The PDK used here is ASAP7 with modified .lib files: the timing, capacitance and power values were changed, while the .lef, .gds and wire RC files are unchanged. All results below are for the modified .lib, and differ from what the original PDK gives.

`src/rtl/safecrack_param_fsm.sv`:
```
// Parametrised safe-lock controller: edge-detected code entry, error lockout with
// a seconds display, double-entry code change and optional auto-relock while open.
module safecrack_param_fsm #(
  parameter int NUM_BTN       = 4,
  parameter int CODE_LEN      = 3,
  parameter int MAX_ERRORS    = 3,
  parameter int LOCK_SECONDS  = 10,
  parameter int AUTO_RELOCK_S = 0,
  parameter int CLK_HZ        = 50_000_000
) (
  input  logic                    clk,
  input  logic                    rst,
  input  logic                    ms,
  input  logic                    lock,
  input  logic [NUM_BTN-1:0]      btn,
  output logic                    unlocked,
  output logic                    program_mode,
  output logic                    locked_out,
  output logic                    prog_fail,
  output logic [MAX_ERRORS-1:0]   leds_erros,
  output logic [CODE_LEN-1:0]     leds_acertos,
  output logic [LOCK_SECONDS-1:0] leds_segundos
);
  localparam int IW = $clog2(CODE_LEN + 1);
  localparam int EW = $clog2(MAX_ERRORS + 1);
  localparam int PW = (CLK_HZ > 1) ? $clog2(CLK_HZ) : 1;
  localparam logic [NUM_BTN-1:0] NO_PRESS   = {NUM_BTN{1'b1}};
  localparam logic [IW-1:0]      LAST_IDX   = IW'(CODE_LEN - 1);
  localparam logic [EW-1:0]      ERR_MAX    = EW'(MAX_ERRORS);
  localparam logic [PW-1:0]      PRESC_TOP  = PW'(CLK_HZ - 1);
  localparam logic [5:0]         LOCK_SEC   = 6'(LOCK_SECONDS);
  localparam logic [5:0]         RELOCK_SEC = 6'(AUTO_RELOCK_S);
  localparam bit                 AUTO_EN    = (AUTO_RELOCK_S > 0);

  typedef enum logic [2:0] {
    ST_ENTRY     = 3'd0,
    ST_OPEN      = 3'd1,
    ST_LOCKOUT   = 3'd2,
    ST_PROG_NEW  = 3'd3,
    ST_PROG_CONF = 3'd4
  } state_e;

  state_e             state_q, state_d;
  logic [IW-1:0]      idx_q, idx_d;
  logic [EW-1:0]      err_q, err_d;
  logic [5:0]         sec_q, sec_d;
  logic [PW-1:0]      presc_q, presc_d;
  logic [NUM_BTN-1:0] btn_q;
  logic [NUM_BTN-1:0] code_q   [CODE_LEN];
  logic [NUM_BTN-1:0] code_d   [CODE_LEN];
  logic [NUM_BTN-1:0] shadow_q [CODE_LEN];
  logic [NUM_BTN-1:0] shadow_d [CODE_LEN];
  logic [NUM_BTN-1:0] cur_code_s, cur_shadow_s;
  logic               press_s, run_s, tick_s, restart_s, prog_fail_d;
  logic [5:0]         sec_inc_s;
  logic [MAX_ERRORS-1:0]   erros_d;
  logic [CODE_LEN-1:0]     acertos_d;
  logic [LOCK_SECONDS-1:0] segundos_d;

  function automatic logic [NUM_BTN-1:0] default_digit(input int i);
    default_digit = ~(NUM_BTN'(1) << (i % NUM_BTN));
  endfunction

  assign press_s   = (btn_q == NO_PRESS) && (btn != NO_PRESS);
  assign run_s     = (state_q == ST_LOCKOUT) || ((state_q == ST_OPEN) && AUTO_EN);
  assign tick_s    = run_s && (presc_q == PRESC_TOP);
  assign sec_inc_s = sec_q + 6'd1;

  // idx is one bit wider than the digit arrays need, so select by compare rather than index
  always_comb begin
    cur_code_s   = {NUM_BTN{1'b0}};
    cur_shadow_s = {NUM_BTN{1'b0}};
    for (int i = 0; i < CODE_LEN; i++) begin
      cur_code_s   = cur_code_s   | (code_q[i]   & {NUM_BTN{idx_q == IW'(i)}});
      cur_shadow_s = cur_shadow_s | (shadow_q[i] & {NUM_BTN{idx_q == IW'(i)}});
    end
  end

  always_comb begin
    state_d     = state_q;
    idx_d       = idx_q;
    err_d       = err_q;
    code_d      = code_q;
    shadow_d    = shadow_q;
    prog_fail_d = 1'b0;
    restart_s   = 1'b0;
    case (state_q)
      ST_ENTRY: begin
        if (press_s && (btn == cur_code_s)) begin
          if (idx_q == LAST_IDX) begin
            state_d = ST_OPEN;
            idx_d   = {IW{1'b0}};
            err_d   = {EW{1'b0}};
          end else begin
            idx_d = idx_q + IW'(1);
          end
        end else if (press_s) begin
          idx_d = {IW{1'b0}};
          if ((err_q + EW'(1)) == ERR_MAX) begin
            err_d   = ERR_MAX;
            state_d = ST_LOCKOUT;
          end else begin
            err_d = err_q + EW'(1);
          end
        end else begin
          idx_d = idx_q;
        end
      end
      ST_LOCKOUT: begin
        if (tick_s && (sec_inc_s == LOCK_SEC)) begin
          state_d = ST_ENTRY;
          err_d   = {EW{1'b0}};
        end else begin
          state_d = ST_LOCKOUT;
        end
      end
      ST_OPEN: begin
        if (lock) begin
          state_d = ST_ENTRY;
        end else if (ms) begin
          state_d = ST_PROG_NEW;
          idx_d   = {IW{1'b0}};
        end else if (AUTO_EN && tick_s && (sec_inc_s == RELOCK_SEC)) begin
          state_d = ST_ENTRY;
        end else begin
          restart_s = press_s;
        end
      end
      ST_PROG_NEW: begin
        if (!ms) begin
          state_d = ST_OPEN;
          idx_d   = {IW{1'b0}};
        end else if (press_s) begin
          for (int i = 0; i < CODE_LEN; i++) begin
            shadow_d[i] = (idx_q == IW'(i)) ? btn : shadow_q[i];
          end
          if (idx_q == LAST_IDX) begin
            state_d = ST_PROG_CONF;
            idx_d   = {IW{1'b0}};
          end else begin
            idx_d = idx_q + IW'(1);
          end
        end else begin
          idx_d = idx_q;
        end
      end
      ST_PROG_CONF: begin
        if (!ms) begin
          state_d = ST_OPEN;
          idx_d   = {IW{1'b0}};
        end else if (press_s && (btn == cur_shadow_s)) begin
          if (idx_q == LAST_IDX) begin
            code_d  = shadow_q;
            state_d = ST_ENTRY;
            idx_d   = {IW{1'b0}};
          end else begin
            idx_d = idx_q + IW'(1);
          end
        end else if (press_s) begin
          prog_fail_d = 1'b1;
          state_d     = ST_OPEN;
          idx_d       = {IW{1'b0}};
        end else begin
          idx_d = idx_q;
        end
      end
      default: begin
        state_d = ST_ENTRY;
        idx_d   = {IW{1'b0}};
      end
    endcase

    // Timebase restarts on any state change and on a press while open
    if (!run_s || (state_d != state_q) || restart_s) begin
      presc_d = {PW{1'b0}};
      sec_d   = 6'd0;
    end else if (tick_s) begin
      presc_d = {PW{1'b0}};
      sec_d   = sec_inc_s;
    end else begin
      presc_d = presc_q + PW'(1);
      sec_d   = sec_q;
    end
  end

  // Thermometer displays built from the next-state counters
  always_comb begin
    for (int k = 0; k < MAX_ERRORS; k++) begin
      erros_d[k] = (int'(err_d) > k);
    end
    for (int k = 0; k < CODE_LEN; k++) begin
      acertos_d[k] = (state_d == ST_OPEN) || ((state_d == ST_ENTRY) && (int'(idx_d) > k));
    end
    for (int k = 0; k < LOCK_SECONDS; k++) begin
      segundos_d[k] = (state_d == ST_LOCKOUT) && (int'(sec_d) > k);
    end
  end

  // Control state, counters, code storage and button history
  always_ff @(posedge clk or posedge rst) begin
    if (rst) begin
      state_q <= ST_ENTRY;
      idx_q   <= {IW{1'b0}};
      err_q   <= {EW{1'b0}};
      sec_q   <= 6'd0;
      presc_q <= {PW{1'b0}};
      btn_q   <= NO_PRESS;
      for (int i = 0; i < CODE_LEN; i++) begin
        code_q[i]   <= default_digit(i);
        shadow_q[i] <= NO_PRESS;
      end
    end else begin
      state_q  <= state_d;
      idx_q    <= idx_d;
      err_q    <= err_d;
      sec_q    <= sec_d;
      presc_q  <= presc_d;
      btn_q    <= btn;
      code_q   <= code_d;
      shadow_q <= shadow_d;
    end
  end

  // Registered outputs
  always_ff @(posedge clk or posedge rst) begin
    if (rst) begin
      unlocked      <= 1'b0;
      program_mode  <= 1'b0;
      locked_out    <= 1'b0;
      prog_fail     <= 1'b0;
      leds_erros    <= {MAX_ERRORS{1'b0}};
      leds_acertos  <= {CODE_LEN{1'b0}};
      leds_segundos <= {LOCK_SECONDS{1'b0}};
    end else begin
      unlocked      <= (state_d == ST_OPEN);
      program_mode  <= (state_d == ST_PROG_NEW) || (state_d == ST_PROG_CONF);
      locked_out    <= (state_d == ST_LOCKOUT);
      prog_fail     <= prog_fail_d;
      leds_erros    <= erros_d;
      leds_acertos  <= acertos_d;
      leds_segundos <= segundos_d;
    end
  end
endmodule

```
`config.mk`:
```
export PLATFORM = asap7
export DESIGN_NAME = safecrack_param_fsm
export DESIGN_NICKNAME = d
export VERILOG_FILES = /design/src/rtl/safecrack_param_fsm.sv
export SDC_FILE = /design/constraint.sdc
export NUM_CORES = 1
export LEC_CHECK = 0
export BUFFER_PORTS_ARGS = -buffer_cell BUFx2_ASAP7_75t_R
export CORE_MARGIN = 0.5
export CORE_UTILIZATION = 30
export CORNER = TC
export DETAILED_ROUTE_END_ITERATION = 6
export GPL_ROUTABILITY_DRIVEN = 0
export SYNTH_ARGS = -nofsm -noshare
export SYNTH_HDL_FRONTEND = slang
export SYNTH_SLANG_ARGS = --single-unit
export TC_NLDM_LIB_FILES = /design/modified/asap7sc7p5t_AO_RVT_TT_nldm_211120.lib /design/modified/asap7sc7p5t_INVBUF_RVT_TT_nldm_220122.lib /design/modified/asap7sc7p5t_OA_RVT_TT_nldm_211120.lib /design/modified/asap7sc7p5t_SIMPLE_RVT_TT_nldm_211120.lib /design/modified/asap7sc7p5t_SEQ_RVT_TT_nldm_220123.lib
```
`constraint.sdc`:
```
# times in ps, capacitances in fF
create_clock -name clk -period 520 [get_ports clk]
set_input_delay 26 -clock clk [delete_from_list [all_inputs] [get_ports clk]]
set_output_delay 26 -clock clk [all_outputs]
set_load 0.5 [all_outputs]
```
`asap7_excerpts/config.mk`:
```
# Excerpt of asap7/config.mk
# A value set with ?= is a default, which the design's own settings replace.
export DONT_USE_CELLS          = *x1p*_ASAP7* *xp*_ASAP7*
export DONT_USE_CELLS          += SDF* ICG*
export MIN_ROUTING_LAYER       ?= M2
export MIN_CLK_ROUTING_LAYER   ?= M4
export MAX_ROUTING_LAYER       ?= M7
```
`asap7_excerpts/tech.lef`:
```
# Excerpt of asap7/lef/asap7_tech_1x_201209.lef
LAYER M1
  TYPE ROUTING ;
  DIRECTION VERTICAL ;
  PITCH 0.036 ;
  WIDTH 0.018 ;
END M1
LAYER M2
  TYPE ROUTING ;
  DIRECTION HORIZONTAL ;
  WIDTH 0.018 ;
  PITCH 0.045 0.036 ;
END M2
LAYER M3
  TYPE ROUTING ;
  DIRECTION VERTICAL ;
  PITCH 0.036 ;
  WIDTH 0.018 ;
END M3
LAYER M4
  TYPE ROUTING ;
  DIRECTION HORIZONTAL ;
  PITCH 0.048 ;
  WIDTH 0.024 ;
END M4
LAYER M5
  TYPE ROUTING ;
  DIRECTION VERTICAL ;
  PITCH 0.048 ;
  WIDTH 0.024 ;
END M5
LAYER M6
  TYPE ROUTING ;
  DIRECTION HORIZONTAL ;
  PITCH 0.064 ;
  WIDTH 0.032 ;
END M6
LAYER M7
  TYPE ROUTING ;
  DIRECTION VERTICAL ;
  PITCH 0.064 ;
  WIDTH 0.032 ;
  TYPE ROUTING ;
  DIRECTION VERTICAL ;
END M7
# Excerpt of asap7/lef/asap7sc7p5t_28_R_1x_220121a.lef
SITE asap7sc7p5t
  CLASS CORE ;
  SIZE 0.054 BY 0.270 ;
END asap7sc7p5t
```
`asap7_excerpts/setRC.tcl`:
```
# Excerpt of asap7/setRC.tcl
# kohm/um and fF/um, for estimates until the routed wires are extracted.
set_layer_rc -layer M2 -resistance 4.62311E-02 -capacitance 1.84542E-01
set_layer_rc -layer M3 -resistance 3.63251E-02 -capacitance 1.53955E-01
set_layer_rc -layer M4 -resistance 2.03083E-02 -capacitance 1.89434E-01
set_layer_rc -layer M5 -resistance 1.93005E-02 -capacitance 1.71593E-01
set_layer_rc -layer M6 -resistance 1.18619E-02 -capacitance 1.76146E-01
set_layer_rc -layer M7 -resistance 1.25311E-02 -capacitance 1.47030E-01
set_wire_rc -signal -resistance 3.23151E-02 -capacitance 1.73323E-01
set_wire_rc -clock -resistance 5.13971E-02 -capacitance 1.44549E-01
```
`asap7_excerpts/modified/cells.lib`:
```
/* Modified .lib (not the original ASAP7 values) */
/* Excerpt of the modified library that the flow read. It holds, for a selection of cell families,
   the type with the most total area after synthesis (run 1). Some cells of the worst setup path
   after layout (run 1) are included. Some of that path's arcs have their delay table, with only the
   index points near the path's slews and loads. Where several tables fit an arc's edges, the
   slowest sets its delay; tables that set no delay on this path are left out. Further tables are
   examples, with their first few index points only. Units and nominal conditions, the same in each
   file, are given once. Other cells, attributes and tables are omitted. */
/* /design/modified/asap7sc7p5t_AO_RVT_TT_nldm_211120.lib (modified) */
library (asap7sc7p5t_AO_RVT_TT_nldm_211120) {
  delay_model : table_lookup;
  capacitive_load_unit (1,ff);
  leakage_power_unit : "1pW";
  time_unit : "1ps";
  voltage_unit : "1V";
  nom_voltage : 0.7;
  lu_table_template (delay_template_7x7_x1) {
    variable_1 : input_net_transition;
    variable_2 : total_output_net_capacitance;
  }
  cell (AO21x1_ASAP7_75t_R) {
    area : 0.08748;
    leakage_power () {
      value : 87.3598;
    }
    pin (Y) {
      direction : output;
      function : "(A1 * A2) + (B)";
      max_capacitance : 46.08;
      timing () {
        related_pin : "A1";
        timing_sense : positive_unate;
        timing_type : combinational;
        cell_fall (delay_template_7x7_x1) {
          index_1 ("20, 40, 80");
          index_2 ("0.72, 1.44, 2.88");
          values ( \
            "28.0914, 31.5758, 37.6385", \
            "34.4075, 38.0106, 44.1556", \
            "43.0392, 46.7949, 53.0418" \
          );
        }
      }
    }
    pin (A1) {
      direction : input;
      capacitance : 0.461501;
    }
    pin (A2) {
      direction : input;
      capacitance : 0.473117;
    }
    pin (B) {
      direction : input;
      capacitance : 0.473712;
    }
  }
}
/* /design/modified/asap7sc7p5t_INVBUF_RVT_TT_nldm_220122.lib (modified) */
library (asap7sc7p5t_INVBUF_RVT_TT_nldm_211120) {
  lu_table_template (delay_template_7x7_x1) {
    variable_1 : input_net_transition;
    variable_2 : total_output_net_capacitance;
  }
  cell (BUFx2_ASAP7_75t_R) {
    area : 0.0729;
    leakage_power () {
      value : 90.0412;
    }
    pin (Y) {
      direction : output;
      function : "A";
      max_capacitance : 92.16;
      timing () {
        related_pin : "A";
        timing_sense : positive_unate;
        timing_type : combinational;
        cell_rise (delay_template_7x7_x1) {
          index_1 ("5, 10, 20");
          index_2 ("1.44, 2.88, 5.76");
          values ( \
            "15.768, 18.8551, 24.4182", \
            "17.4231, 20.4454, 26.1104", \
            "20.4311, 23.4738, 29.0123" \
          );
        }
      }
    }
    pin (A) {
      direction : input;
      capacitance : 0.443452;
    }
  }
  cell (INVx1_ASAP7_75t_R) {
    area : 0.04374;
    leakage_power () {
      value : 20.4635;
    }
    pin (Y) {
      direction : output;
      function : "!A";
      max_capacitance : 46.08;
      timing () {
        related_pin : "A";
        timing_sense : negative_unate;
        timing_type : combinational;
        cell_fall (delay_template_7x7_x1) {
          index_1 ("40, 80, 160");
          index_2 ("5.76, 11.52");
          values ( \
            "35.3995, 54.1915", \
            "47.6139, 68.7166", \
            "64.3656, 93.0505" \
          );
        }
      }
    }
    pin (A) {
      direction : input;
      capacitance : 0.545537;
    }
  }
}
/* /design/modified/asap7sc7p5t_OA_RVT_TT_nldm_211120.lib (modified) */
library (asap7sc7p5t_OA_RVT_TT_nldm_211120) {
  lu_table_template (delay_template_7x7_x1) {
    variable_1 : input_net_transition;
    variable_2 : total_output_net_capacitance;
  }
  cell (OA21x2_ASAP7_75t_R) {
    area : 0.10206;
    leakage_power () {
      value : 120.919;
    }
    pin (Y) {
      direction : output;
      function : "(A1 * B) + (A2 * B)";
      max_capacitance : 92.16;
      timing () {
        related_pin : "A2";
        timing_sense : positive_unate;
        timing_type : combinational;
        cell_fall (delay_template_7x7_x1) {
          index_1 ("5, 10, 20");
          index_2 ("1.44, 2.88");
          values ( \
            "18.7622, 21.4903", \
            "19.8391, 22.5761", \
            "22.3281, 25.064" \
          );
        }
      }
    }
    pin (A1) {
      direction : input;
      capacitance : 0.643433;
    }
    pin (A2) {
      direction : input;
      capacitance : 0.678474;
    }
    pin (B) {
      direction : input;
      capacitance : 0.664279;
    }
  }
}
/* /design/modified/asap7sc7p5t_SIMPLE_RVT_TT_nldm_211120.lib (modified) */
library (asap7sc7p5t_SIMPLE_RVT_TT_nldm_211120) {
  lu_table_template (delay_template_7x7_x1) {
    variable_1 : input_net_transition;
    variable_2 : total_output_net_capacitance;
  }
  power_lut_template (power_template_7x7_x1) {
    variable_1 : input_transition_time;
    variable_2 : total_output_net_capacitance;
  }
  cell (AND3x1_ASAP7_75t_R) {
    area : 0.08748;
    leakage_power () {
      value : 42.3192;
    }
    pin (Y) {
      direction : output;
      function : "(A * B * C)";
      max_capacitance : 46.08;
      internal_power () {
        related_pin : "C";
        rise_power (power_template_7x7_x1) {
          index_1 ("5, 10");
          index_2 ("0.72, 1.44, 2.88");
          values ( \
            "0.155763, 0.162557, 0.16986", \
            "0.150641, 0.157124, 0.164471" \
          );
        }
      }
    }
    pin (A) {
      direction : input;
      capacitance : 0.483599;
    }
    pin (B) {
      direction : input;
      capacitance : 0.453472;
    }
    pin (C) {
      direction : input;
      capacitance : 0.452878;
    }
  }
  cell (AND4x1_ASAP7_75t_R) {
    area : 0.10206;
    pin (Y) {
      direction : output;
      function : "(A * B * C * D)";
      max_capacitance : 46.08;
      timing () {
        related_pin : "A";
        timing_sense : positive_unate;
        timing_type : combinational;
        cell_rise (delay_template_7x7_x1) {
          index_1 ("5, 10");
          index_2 ("5.76, 11.52");
          values ( \
            "56.7853, 83.1605", \
            "58.0596, 84.4246" \
          );
        }
      }
    }
    pin (A) {
      direction : input;
      capacitance : 0.487588;
    }
    pin (B) {
      direction : input;
      capacitance : 0.453067;
    }
    pin (C) {
      direction : input;
      capacitance : 0.450429;
    }
    pin (D) {
      direction : input;
      capacitance : 0.465579;
    }
  }
  cell (NAND2x1_ASAP7_75t_R) {
    area : 0.08748;
    leakage_power () {
      value : 47.4425;
    }
    pin (Y) {
      direction : output;
      function : "(!A) + (!B)";
      max_capacitance : 46.08;
      timing () {
        related_pin : "B";
        timing_sense : negative_unate;
        timing_type : combinational;
        cell_fall (delay_template_7x7_x1) {
          index_1 ("40, 80, 160, 320");
          index_2 ("5.76, 11.52, 23.04, 46.08");
          values ( \
            "35.0475, 52.7885, 87.9081, 158.252", \
            "46.0647, 67.2047, 102.12, 172.647", \
            "60.2496, 88.2312, 131.048, 201.518", \
            "77.2708, 116.202, 173.022, 258.549" \
          );
        }
      }
      internal_power () {
        related_pin : "B";
        rise_power (power_template_7x7_x1) {
          index_1 ("5, 10, 20");
          index_2 ("0.72, 1.44");
          values ( \
            "0.24043, 0.249994", \
            "0.230971, 0.238464", \
            "0.221614, 0.227316" \
          );
        }
      }
    }
    pin (A) {
      direction : input;
      capacitance : 0.940674;
    }
    pin (B) {
      direction : input;
      capacitance : 0.940814;
    }
  }
  cell (NOR2x1_ASAP7_75t_R) {
    area : 0.08748;
    leakage_power () {
      value : 60.7265;
    }
    pin (Y) {
      direction : output;
      function : "(!A * !B)";
      max_capacitance : 46.08;
      timing () {
        related_pin : "A";
        timing_sense : negative_unate;
        timing_type : combinational;
        cell_rise (delay_template_7x7_x1) {
          index_1 ("5, 10");
          index_2 ("0.72, 1.44, 2.88");
          values ( \
            "6.45732, 8.40936, 12.2549", \
            "7.50346, 9.4709, 13.3364" \
          );
        }
      }
    }
    pin (A) {
      direction : input;
      capacitance : 1.21165;
    }
    pin (B) {
      direction : input;
      capacitance : 1.23079;
    }
  }
  cell (OR3x1_ASAP7_75t_R) {
    area : 0.08748;
    leakage_power () {
      value : 70.1384;
    }
    pin (Y) {
      direction : output;
      function : "(A) + (B) + (C)";
      max_capacitance : 46.08;
      timing () {
        related_pin : "A";
        timing_sense : positive_unate;
        timing_type : combinational;
        cell_rise (delay_template_7x7_x1) {
          index_1 ("5, 10, 20");
          index_2 ("0.72, 1.44");
          values ( \
            "8.38196, 10.3099", \
            "9.43765, 11.362", \
            "11.2489, 13.1779" \
          );
        }
      }
    }
    pin (A) {
      direction : input;
      capacitance : 0.627;
    }
    pin (B) {
      direction : input;
      capacitance : 0.586246;
    }
    pin (C) {
      direction : input;
      capacitance : 0.586549;
    }
  }
  cell (TIEHIx1_ASAP7_75t_R) {
    area : 0.04374;
    leakage_power () {
      value : 0.482258;
    }
    pin (H) {
      direction : output;
      function : "1";
    }
  }
  cell (XNOR2x2_ASAP7_75t_R) {
    area : 0.16038;
    pin (Y) {
      direction : output;
      function : "(A * B) + (!A * !B)";
      max_capacitance : 92.16;
      timing () {
        related_pin : "B";
        timing_sense : negative_unate;
        timing_type : combinational;
        when : "!A";
        cell_rise (delay_template_7x7_x1) {
          index_1 ("5, 10, 20");
          index_2 ("1.44, 2.88");
          values ( \
            "17.4846, 19.5321", \
            "18.4372, 20.471", \
            "20.2878, 22.337" \
          );
        }
      }
    }
    pin (A) {
      direction : input;
      capacitance : 0.924022;
    }
    pin (B) {
      direction : input;
      capacitance : 0.893331;
    }
  }
  cell (XOR2x2_ASAP7_75t_R) {
    area : 0.16038;
    leakage_power () {
      value : 174.685;
    }
    pin (Y) {
      direction : output;
      function : "(A * !B) + (!A * B)";
      max_capacitance : 92.16;
    }
    pin (A) {
      direction : input;
      capacitance : 0.874795;
    }
    pin (B) {
      direction : input;
      capacitance : 0.923429;
    }
  }
}
/* /design/modified/asap7sc7p5t_SEQ_RVT_TT_nldm_220123.lib (modified) */
library (asap7sc7p5t_SEQ_RVT_TT_nldm_220123) {
  lu_table_template (delay_template_7x7) {
    variable_1 : input_net_transition;
    variable_2 : total_output_net_capacitance;
  }
  power_lut_template (passive_power_template_7x1) {
    variable_1 : input_transition_time;
  }
  cell (DFFASRHQNx1_ASAP7_75t_R) {
    area : 0.37908;
    leakage_power () {
      value : 233.73;
    }
    pin (QN) {
      direction : output;
      function : "IQN";
      max_capacitance : 46.08;
      timing () {
        related_pin : "CLK";
        timing_sense : non_unate;
        timing_type : rising_edge;
        cell_rise (delay_template_7x7) {
          index_1 ("10, 20, 40");
          index_2 ("5.76, 11.52, 23.04");
          values ( \
            "63.8623, 83.0424, 119.385", \
            "66.5156, 85.7118, 121.931", \
            "70.9223, 90.0995, 126.443" \
          );
        }
      }
    }
    pin (CLK) {
      direction : input;
      capacitance : 0.467528;
      internal_power () {
        when : "(!D * !RESETN * !SETN * !QN)";
        rise_power (passive_power_template_7x1) {
          index_1 ("5, 10, 20");
          values ( \
            "0.363139, 0.359187, 0.35255" \
          );
        }
      }
    }
    pin (D) {
      direction : input;
      capacitance : 0.567296;
    }
    pin (RESETN) {
      direction : input;
      capacitance : 0.747188;
    }
    pin (SETN) {
      direction : input;
      capacitance : 1.09024;
    }
    ff (IQN,IQNN) {
      clear : "!SETN";
      clocked_on : "CLK";
      next_state : "!D";
      preset : "!RESETN";
    }
  }
}
```
Results with the modified .lib:
* After elaboration in Yosys (flattened, before gate mapping)
Cells that the tools add are included.
** Word-level totals
- Register bits after elaboration :: 87
- Latch bits :: 0
- Bits in writable memories :: 0
- Bits in read-only memories :: 0
- Bits of input ports :: 8
- Output and inout port bits :: 20
- Word-level logic and storage cells :: 141
- Memories kept :: 0
** Operators by class
- $add $sub $neg :: 4
- Multipliers :: 0
- Div/mod/pow operators :: 0
- $lt $le $gt $ge :: 16
- Equality and inequality tests :: 18
- Shift operators :: 0
- Mux-type cells :: 42
- Bitwise gates (word level) :: 10
- Reductions and logical operators :: 32
** Operators by type and width (number)
- 2-to-1 mux 26 bit :: 2
- 2-to-1 mux 3 bit :: 13
- 2-to-1 mux 2 bit :: 15
- adder 26 x 1 -> 26 bit (second input constant) :: 1
- == test 26 bit (second input constant) :: 1
- bitwise AND 4 bit :: 6
- greater-than comparator 6 x 3 -> 1 bit (second input constant) :: 4
- logical AND 1 bit :: 18
- bitwise OR 4 bit :: 4
- AND reduction 4 bit :: 4
- one-hot mux 3 bit (5 select lines) :: 1
- == test 3 x 2 -> 1 bit (second input constant) :: 4
- greater-than comparator 6 x 1 -> 1 bit (second input constant) :: 2
- greater-than comparator 6 x 2 -> 1 bit (second input constant) :: 2
- greater-than comparator 6 x 4 -> 1 bit (second input constant) :: 2
- 2-to-1 mux 6 bit :: 2
- one-hot mux 2 bit (5 select lines) :: 1
- == test 4 bit :: 2
- greater-than comparator 2 x 1 -> 1 bit (second input constant) :: 4
- 2-to-1 mux 1 bit :: 7
- adder 6 x 1 -> 6 bit (second input constant) :: 1
- == test 3 x 1 -> 1 bit (second input constant) :: 2
- == test 3 bit (second input constant) :: 2
- == test 6 x 4 -> 1 bit (second input constant) :: 1
- other kinds (12) :: 21

* Depth between registers and ports, before layout
Gate-level depths: netlist (run 1).
- Depth in word-level cells :: 15
- Gate-level depth with buffers :: 12
- Mapped depth without buffers :: 9

* Worst setup path before layout (run 1)
Ideal clock, no wire load.
- Path type :: register to register
- Start point :: register idx_q[1]
- End point :: register code_q[1] (netlist bit)
- Setup time :: 19.8 ps
- Arrival time :: 293.3 ps
- Required time :: 500.2 ps
- Path slack :: 206.9 ps
- Stages on the path, launching flop included :: 10
- Buffers on the path :: 3
- Period minus slack after synthesis :: 313.1 ps
- Path through :: DFFASRHQNx1 > BUFx3 > BUFx3 > OA211x2 > AO21x1 > XNOR2x2 > AND4x1 > NAND2x1 > BUFx3 > AOI21x1
** On the way
- Longest elaborated chain between the ends :: 7
- Elaborated cells on any way between the ends :: 11
- Those cells by class :: eq/ne: 3; bitwise: 5; reduce/logical: 3
** RTL lines
- start, declared :: RTL line 44 : logic [IW-1:0] idx_q, idx_d;
- start signal, assigned :: RTL line 203 : idx_q <= {IW{1'b0}};
- start signal, assigned :: RTL line 214 : idx_q <= idx_d;
- == test 2 x 1 -> 1 bit / logical NOT 2 bit (equally long branches) :: RTL line 75 : cur_shadow_s = cur_shadow_s | (shadow_q[i] & {NUM_BTN{idx_q == IW'(i)}});
- bitwise AND 4 bit :: RTL line 75
- bitwise OR 4 bit (2 in series) :: RTL line 75
- == test 4 bit :: RTL line 151 : end else if (press_s && (btn == cur_shadow_s)) begin
- logical AND 1 bit :: RTL line 151
- AND reduction 4 bit (no line) (*)
- end signal, assigned by index :: RTL line 209 : code_q[i] <= default_digit(i);
- end signal, assigned :: RTL line 219 : code_q <= code_d;
- end, declared :: RTL line 49 : logic [NUM_BTN-1:0] code_q [CODE_LEN];
Every way passes the cells marked *; elsewhere a longest branch is shown, timed or not.
A chain may end at the register's enable or synchronous reset.

* Worst setup path after layout (run 1)
- Start point :: register idx_q[1]
- End point :: register code_q[3] (netlist bit)
Same word-level chain as after synthesis.

* Use of the excerpt's cells after synthesis (run 1)
** Instances and area
- DFFASRHQNx1 :: number 86, total area 32.601 µm²
- NAND2x1 :: number 43, total area 3.762 µm²
- AND3x1 :: number 35, total area 3.062 µm²
- OA21x2 :: number 25, total area 2.552 µm²
- INVx1 :: number 58, total area 2.537 µm²
- OR3x1 :: number 27, total area 2.362 µm²
- AO21x1 :: number 18, total area 1.575 µm²
- BUFx2 :: number 16, total area 1.166 µm²
- NOR2x1 :: number 13, total area 1.137 µm²
- XOR2x2 :: number 7, total area 1.123 µm²
- XNOR2x2 :: number 6, total area 0.962 µm²
- AND4x1 :: number 4, total area 0.408 µm²
- TIEHIx1 :: number 1, total area 0.044 µm²
- other types (22) :: number 135, total area 15.192 µm²
- all cells :: number 474, total area 68.482 µm²

* Slew, load and delay along the final worst setup path (run 1)
Extracted parasitics: loads include the wires, and delays are computed at the effective capacitance, not at the whole load.
** Launch
- Path type :: register to register
- Clock arrival at the launching flip-flop :: 57.4 ps
** Arcs
- DFFASRHQNx1 :: timing arc CLK -> QN, edge in and out rise -> rise, wire delay to the input 0.0 ps, input transition 22.7 ps, fanout 19, load 14.91 fF, cell delay 95.4 ps
- INVx1 :: timing arc A -> Y, edge in and out rise -> fall, wire delay to the input 2.1 ps, input transition 116.8 ps, fanout 11, load 7.40 fF, cell delay 62.1 ps
- AO21x1 :: timing arc A1 -> Y, edge in and out fall -> fall, wire delay to the input 0.6 ps, input transition 77.3 ps, fanout 1, load 0.95 fF, cell delay 43.6 ps
- OA21x2 :: timing arc A2 -> Y, edge in and out fall -> fall, wire delay to the input 0.1 ps, input transition 15.0 ps, fanout 1, load 1.00 fF, cell delay 20.2 ps
- XNOR2x2 :: timing arc B -> Y, edge in and out fall -> rise, wire delay to the input 0.1 ps, input transition 8.4 ps, fanout 2, load 1.68 fF, cell delay 18.4 ps
- AND4x1 :: timing arc A -> Y, edge in and out rise -> rise, wire delay to the input 0.1 ps, input transition 8.6 ps, fanout 13, load 9.15 fF, cell delay 72.2 ps
- NAND2x1 :: timing arc B -> Y, edge in and out rise -> fall, wire delay to the input 2.4 ps, input transition 103.3 ps, fanout 14, load 12.52 fF, cell delay 76.1 ps
- NAND2x1 :: timing arc B -> Y, edge in and out fall -> rise, wire delay to the input 1.4 ps, input transition 105.0 ps, fanout 1, load 0.82 fF, cell delay 30.1 ps
- OA21x2 :: timing arc B -> Y, edge in and out rise -> rise, wire delay to the input 0.1 ps, input transition 32.1 ps, fanout 1, load 0.63 fF, cell delay 20.2 ps
** End of the path
- Arrival time :: 502.6 ps
- Required time :: 565.6 ps
- Path slack :: 62.9 ps

Results with the modified .lib:
==> reports/metrics.yaml, run 1 <==
coreArea_um2: 224
fin_ws_ps: 62.9
cp_data_required_time_ps: 566
die_x_um: 16.1
dieHeight_um: 16.1
final_area_um2: 77.6
p_per_area_mw_per_mm2: 5250
htree_levels: 3
grt_max_degree: 48
cts_tree: "done"
via_count: 4537
place_area_um2: 75.1
leakagePower_nw: 37.3
ys_ff_latch: 86
vias_per_cell: 6.54
ys_warn_count: 1
critPathMaxFanout: 19
pin_count: 28
place_ws_ps: 76.3
grt_overflow: 0
critPathCaptureType: "register"
nets: 587
netlist_instances: 474
drt_iter0_drc: 124
grt_pass1_wl_um: 2020
initial_core_util_pct: 30.6
worstPathArrival_ps: 503
drcViolationCount: 0
wl_per_cell_um: 1.78
rows: 55
wl_m4_um: 72
m2_length_um: 489
fin_util_pct: 34.7
port_buffers: 27
max_cap_violations: 0
nFillCells: 1036
outcome: "completed"
numCtsBuffers: 9
fin_setup_tns_ps: 0
max_freq_mhz: 2190
antenna_left: 0
drive_gt1_share_pct: 28.1
start_kind: "register"
grt_pass1_vias: 4126
finalHoldViolations: 0
min_period_ps: 457
setup_viol: 0
irDropWorstVdd_v: 0.00172
diodes: 0
yosysUniqueCellTypes: 35
period_share_pct: 87.9
post-dp-hpwl_um: 893
slew_headroom_pct: 50.4
root_buffer: "BUFx4"
wirelength_um: 1230
cts_setup_buffers: 0
cts_sinks: 86
seq_area_frac_synth_pct: 47.6
syn_area_um2: 68.5
grt.total_usage_pct: 5.99
critPathKind: "register to register"
dieArea_um2: 259
postSynthAreaPerCell_um2: 0.144
reg2reg_depth: 8
drt_first_pass_iters: 2
clk_latency_ps: 59
tightest_slew_ps: 159
hold_slack_ps: 6.71
wl_m3_um: 646
clk_path_buf_depth: 2
slew_violations: 0
area_growth_pct: 13.3
clkTransAtPathRegs_ps: 25
rsz0062_at_grt: "no"
skew_ps: 4.68
worstHoldPathType: "input pin to asynchronous set/reset pin"
layout_common_cells: "86 x DFFASRHQNx1, 86 x TIEHIx1, 57 x INVx1"
## where the power goes
group          total [mW]  switching, mW  internal (mW)
logic              0.0787         0.0442         0.0345
clock network       0.133         0.0674         0.0656
registers           0.196         0.0111          0.185
total               0.407          0.123          0.285
## per-stage QoR
stage | instances | power [mW]
after floorplan | 559 | 0.273
after global placement | 669 | 0.278
after detailed placement | 669 | 0.279
after CTS | 692 | 0.410
after global routing | 694 | 0.421
final | 694 | 0.407
## flip-flops by register name, summed over array words and instances (netlist names)
| name | count |
|---|---|
| leds_erros | 2 |
| btn_q | 4 |
| program_mode | 1 |
| prog_fail | 1 |
| unlocked | 1 |
| sec_q | 6 |
| leds_acertos | 3 |
| err_q | 2 |
| idx_q | 2 |
| code_q | 12 |
| shadow_q | 12 |
| state_q | 3 |
| presc_q | 26 |
| leds_segundos | 10 |
| locked_out | 1 |
## synth_stat cells
library cell	number	area share [%]
OR3x1	27	3.4
BUFx2	16	1.7
OA22x2	1	0.21
AND3x1	35	4.5
BUFx3	10	1.3
INVx1	58	3.7
NOR2x1	13	1.7
AND2x2	28	3.6
XOR2x2	7	1.6
NAND2x1	43	5.5
XNOR2x2	6	1.4
AO21x2	3	0.45
AOI21x1	9	1.5
OAI21x1	7	1.2
NOR3x1	6	1.4
BUFx6f	3	0.64
AO211x2	1	0.34
OA31x2	3	0.96
OA211x2	12	2.0
OAI22x1	2	0.43
AO32x1	2	0.34
TIEHIx1	1	0.064
OR5x1	6	1.0
DFFASRHQNx1	86	48
OA21x2	25	3.7
OR2x2	16	2.0
AOI211x1	2	0.51
AND4x1	4	0.60
AND2x4	2	0.43
AO21x1	18	2.3
OR4x1	16	2.4
INVx3	2	0.21
AO31x2	2	0.68
AOI221x1	1	0.30
NOR2x2	1	0.21
## area by class of cell
class	count	area (um^2)	area share [%]
well taps	110	3.21	4.13
inverters	60	2.71	3.50
repair buffers	38	2.80	3.61
clock inverters	4	0.379	0.489
clock buffers	12	1.44	1.86
tie cells	86	3.76	4.85
multi-input cells	298	30.7	39.5
flip-flops and latches	86	32.6	42.0
## what timing repair did
item	in CTS	in global routing
hold buffers	7	2
hold endpoints to repair	12	2
resized for setup	0	0
## logic make-up (layout without fill, tap and decap cells)
logic type                after synthesis  count (layout)  synth area share, %
buffers and inverters                  89             114                 7.54
and+or+nand+nor                       197             197                 26.7
DFF                                    86              86                 47.6
AOI/OAI and AO/OA                      88              88                 15.0
xor gates and xnor gates               13              13                 3.04
other                                   1              86               0.0639
## worst max-delay path, cell delays in order, from the launching register on
cell	delay, ps
DFFASRHQNx1	95
INVx1	62
AO21x1	44
OA21x2	20
XNOR2x2	18
AND4x1	72
NAND2x1	76
NAND2x1	30
OA21x2	20
## metal layers
metal / track usage, % / share of wire, %
M4: 1.76 / 5.8
M6: 0 / 0.081
M5: 1.62 / 1.9
M3: 12.3 / 52
M7: 0 / 0
M2: 13.6 / 40
## final timing paths
kind / start / end / slack (ps)
max in group asynchronous: rst / btn_q[1] / 378
hold / removal: rst / code_q[5] / 7
min in group clk: btn[3] / shadow_q[3] / 12
setup reg to reg: idx_q[1] / code_q[3] / 63
setup / recovery: idx_q[1] / code_q[3] / 63
hold reg to reg: code_q[5] / code_q[5] / 48
No activity file was read; power rests on OpenSTA's default activity.
==> run 2: changes to the inputs <==
MAX_ROUTING_LAYER = M5   (was not set)
Results with the modified .lib:
==> run 2 against run 1 <==
Clock skew is 0.94 ps higher. Die area unchanged. Non-clock buffer count stayed put. Setup slack better by 3.6 ps. Sequential power is essentially flat. Total power shrank 0.36%. Final area increased by 0.19%. Highest routed layer is now M5. First-iteration DRC count up 17%. Critical path depth is the same. Clock power is essentially flat. Core utilization is 0.065 points higher. Global-route usage increased by 1.8 points.
==> reports/metrics.yaml, run 2 (synthesis gave the netlist of run 1 again) <==
outcome: "completed"
start_kind: "register"
diodes: 0  # unchanged
worstPathArrival_ps: 499  # -4 ps
dieArea_um2: 259  # unchanged
clk_latency_ps: 60  # +2 ps
cts_setup_buffers: 0  # unchanged
irDropWorstVdd_v: 0.00138  # -20%
cts_sinks: 86  # unchanged
regMostFlops: "presc_q"
grt_max_degree: 48  # unchanged
max_cap_violations: 0  # unchanged
layout_common_cells: "86 x DFFASRHQNx1, 86 x TIEHIx1, 57 x INVx1"
critPathKind: "register to register"
max_freq_mhz: 2210  # +0.79%
reg2reg_depth: 8  # unchanged
nFillCells: 1026  # -0.97%
rows: 55  # unchanged
area_growth_pct: 13.5
cts_tree: "done"
grt_overflow: 0  # unchanged
wirelength_um: 1220  # -1.2%
p_per_area_mw_per_mm2: 5220  # -0.55%
initial_core_util_pct: 30.6  # unchanged
drt_first_pass_iters: 3  # +1
drt_iter0_drc: 145  # +17%
clkTransAtPathRegs_ps: 25  # about the same
via_count: 4429  # -2.4%
skew_ps: 5.62  # +0.942 ps
cp_data_required_time_ps: 565  # about the same
fin_setup_tns_ps: 0  # unchanged
clk_path_buf_depth: 2  # unchanged
slew_violations: 0  # unchanged
min_period_ps: 453  # -3.60 ps
port_buffers: 27  # unchanged
post-dp-hpwl_um: 883  # -1.1%
dieHeight_um: 16.1  # unchanged
ff2ff_setup_slack_ps: 67  # +4 ps
largest_register_ff_count: 26  # unchanged
worstHoldPathType: "input pin to asynchronous set/reset pin"
cts_resized: 0  # unchanged
reg.largest.list: "presc_q x26, code_q x12, shadow_q x12"
nets: 587  # unchanged
drive_gt1_share_pct: 28.0  # -0.12 points
rsz0062_at_grt: "no"
root_buffer: "BUFx4"
numCtsBuffers: 9  # unchanged
critPathMaxFanout: 19  # unchanged
grt_pass1_vias: 4175  # +1.2%
drcViolationCount: 0  # unchanged
hold_slack_ps: 4.42  # -2.29 ps
leakagePower_nw: 37.2  # -0.16%
grt.total_usage_pct: 7.80  # +1.8 points
critPathCaptureType: "register"
grt_pass1_wl_um: 2030  # about the same
tightest_slew_ps: 150  # -8.37 ps
wl_per_cell_um: 1.76  # -1.1%
coreArea_um2: 224  # unchanged
setup_viol: 0  # unchanged
htree_levels: 3  # unchanged
vias_per_cell: 6.39  # -2.2%
die_x_um: 16.1  # unchanged
pin_count: 28  # unchanged
period_share_pct: 87.2  # -0.69 points
antenna_left: 0  # unchanged
slew_headroom_pct: 53.0  # +2.6 points
finalHoldViolations: 0  # unchanged
-- run 2: changes by cell type in the layout (fill, tap and decap cells not counted) --
cell	delta
INVx5	-1
CKINVDCx6p67	+1
BUFx4	-1
-- run 2: report_power, final --
part           leakage, nW  switching [mW]  internal, mW  total [mW]
logic                 25.0          0.0441        0.0345      0.0786
clock network         1.33          0.0694        0.0622       0.132
registers             10.9          0.0111         0.185       0.196
total                 37.2           0.125         0.281       0.406
-- run 2: worst paths after layout --
check	from	end
max in group asynchronous	rst	btn_q[1]
min in group clk	btn[3]	shadow_q[3]
worst max-delay path	idx_q[1]	code_q[3]
worst min register to register	code_q[11]	code_q[11]
worst min-delay path	rst	code_q[5]
worst max register to register	idx_q[1]	code_q[3]
-- run 2: worst max-delay path, cell delays in order (launching register included) --
cell and delay, ps:
DFFASRHQNx1 96, INVx1 61, AO21x1 43, OA21x2 20
XNOR2x2 19, AND4x1 70, NAND2x1 75, NAND2x1 30
OA21x2 20
-- run 2: stage by stage --
| step | power, mW | setup slack [ps] | area (um^2) | cells | util [%] |
|---|---|---|---|---|---|
| after CTS | 0.409 | 70.1 | 77.6 | 691 | 34.7 |
| final | 0.406 | 66.5 | 77.7 | 693 | 34.7 |
| after global placement | 0.278 | 84.0 | 75.1 | 669 | 33.6 |
| after floorplan | 0.273 | 135 | 72.2 | 559 | - |
| after detailed placement | 0.279 | 76.0 | 75.1 | 669 | 33.6 |
| after global routing | 0.420 | 50.7 | 77.7 | 693 | 34.7 |
-- run 2: metal layers --
layer	global-route usage, %	vias up	routed length (um)
M1	-	1701	-
M2	13.6	2521	482
M5	1.60	0	24
M4	1.89	29	72
M6	-	0	0
M3	12.2	178	638
M7	-	-	0
-- run 2: layout make-up --
cell class / instances / area, um^2 / area share, %
Multi-Input combinational cell: 298 / 30.7 / 39.5
Clock inverter: 4 / 0.627 / 0.807
Timing Repair Buffer: 38 / 2.80 / 3.60
Tie cell: 86 / 3.76 / 4.84
Tap cell: 110 / 3.21 / 4.13
Inverter: 60 / 2.71 / 3.49
Clock buffer: 11 / 1.34 / 1.73
Sequential cell: 86 / 32.6 / 41.9
-- run 2: repair_timing --
| item | in CTS | in global routing |
|---|---|---|
| setup endpoints to repair | 0 | 0 |
| hold buffers | 7 | 2 |
| endpoints found under the hold margin | 12 | 2 |
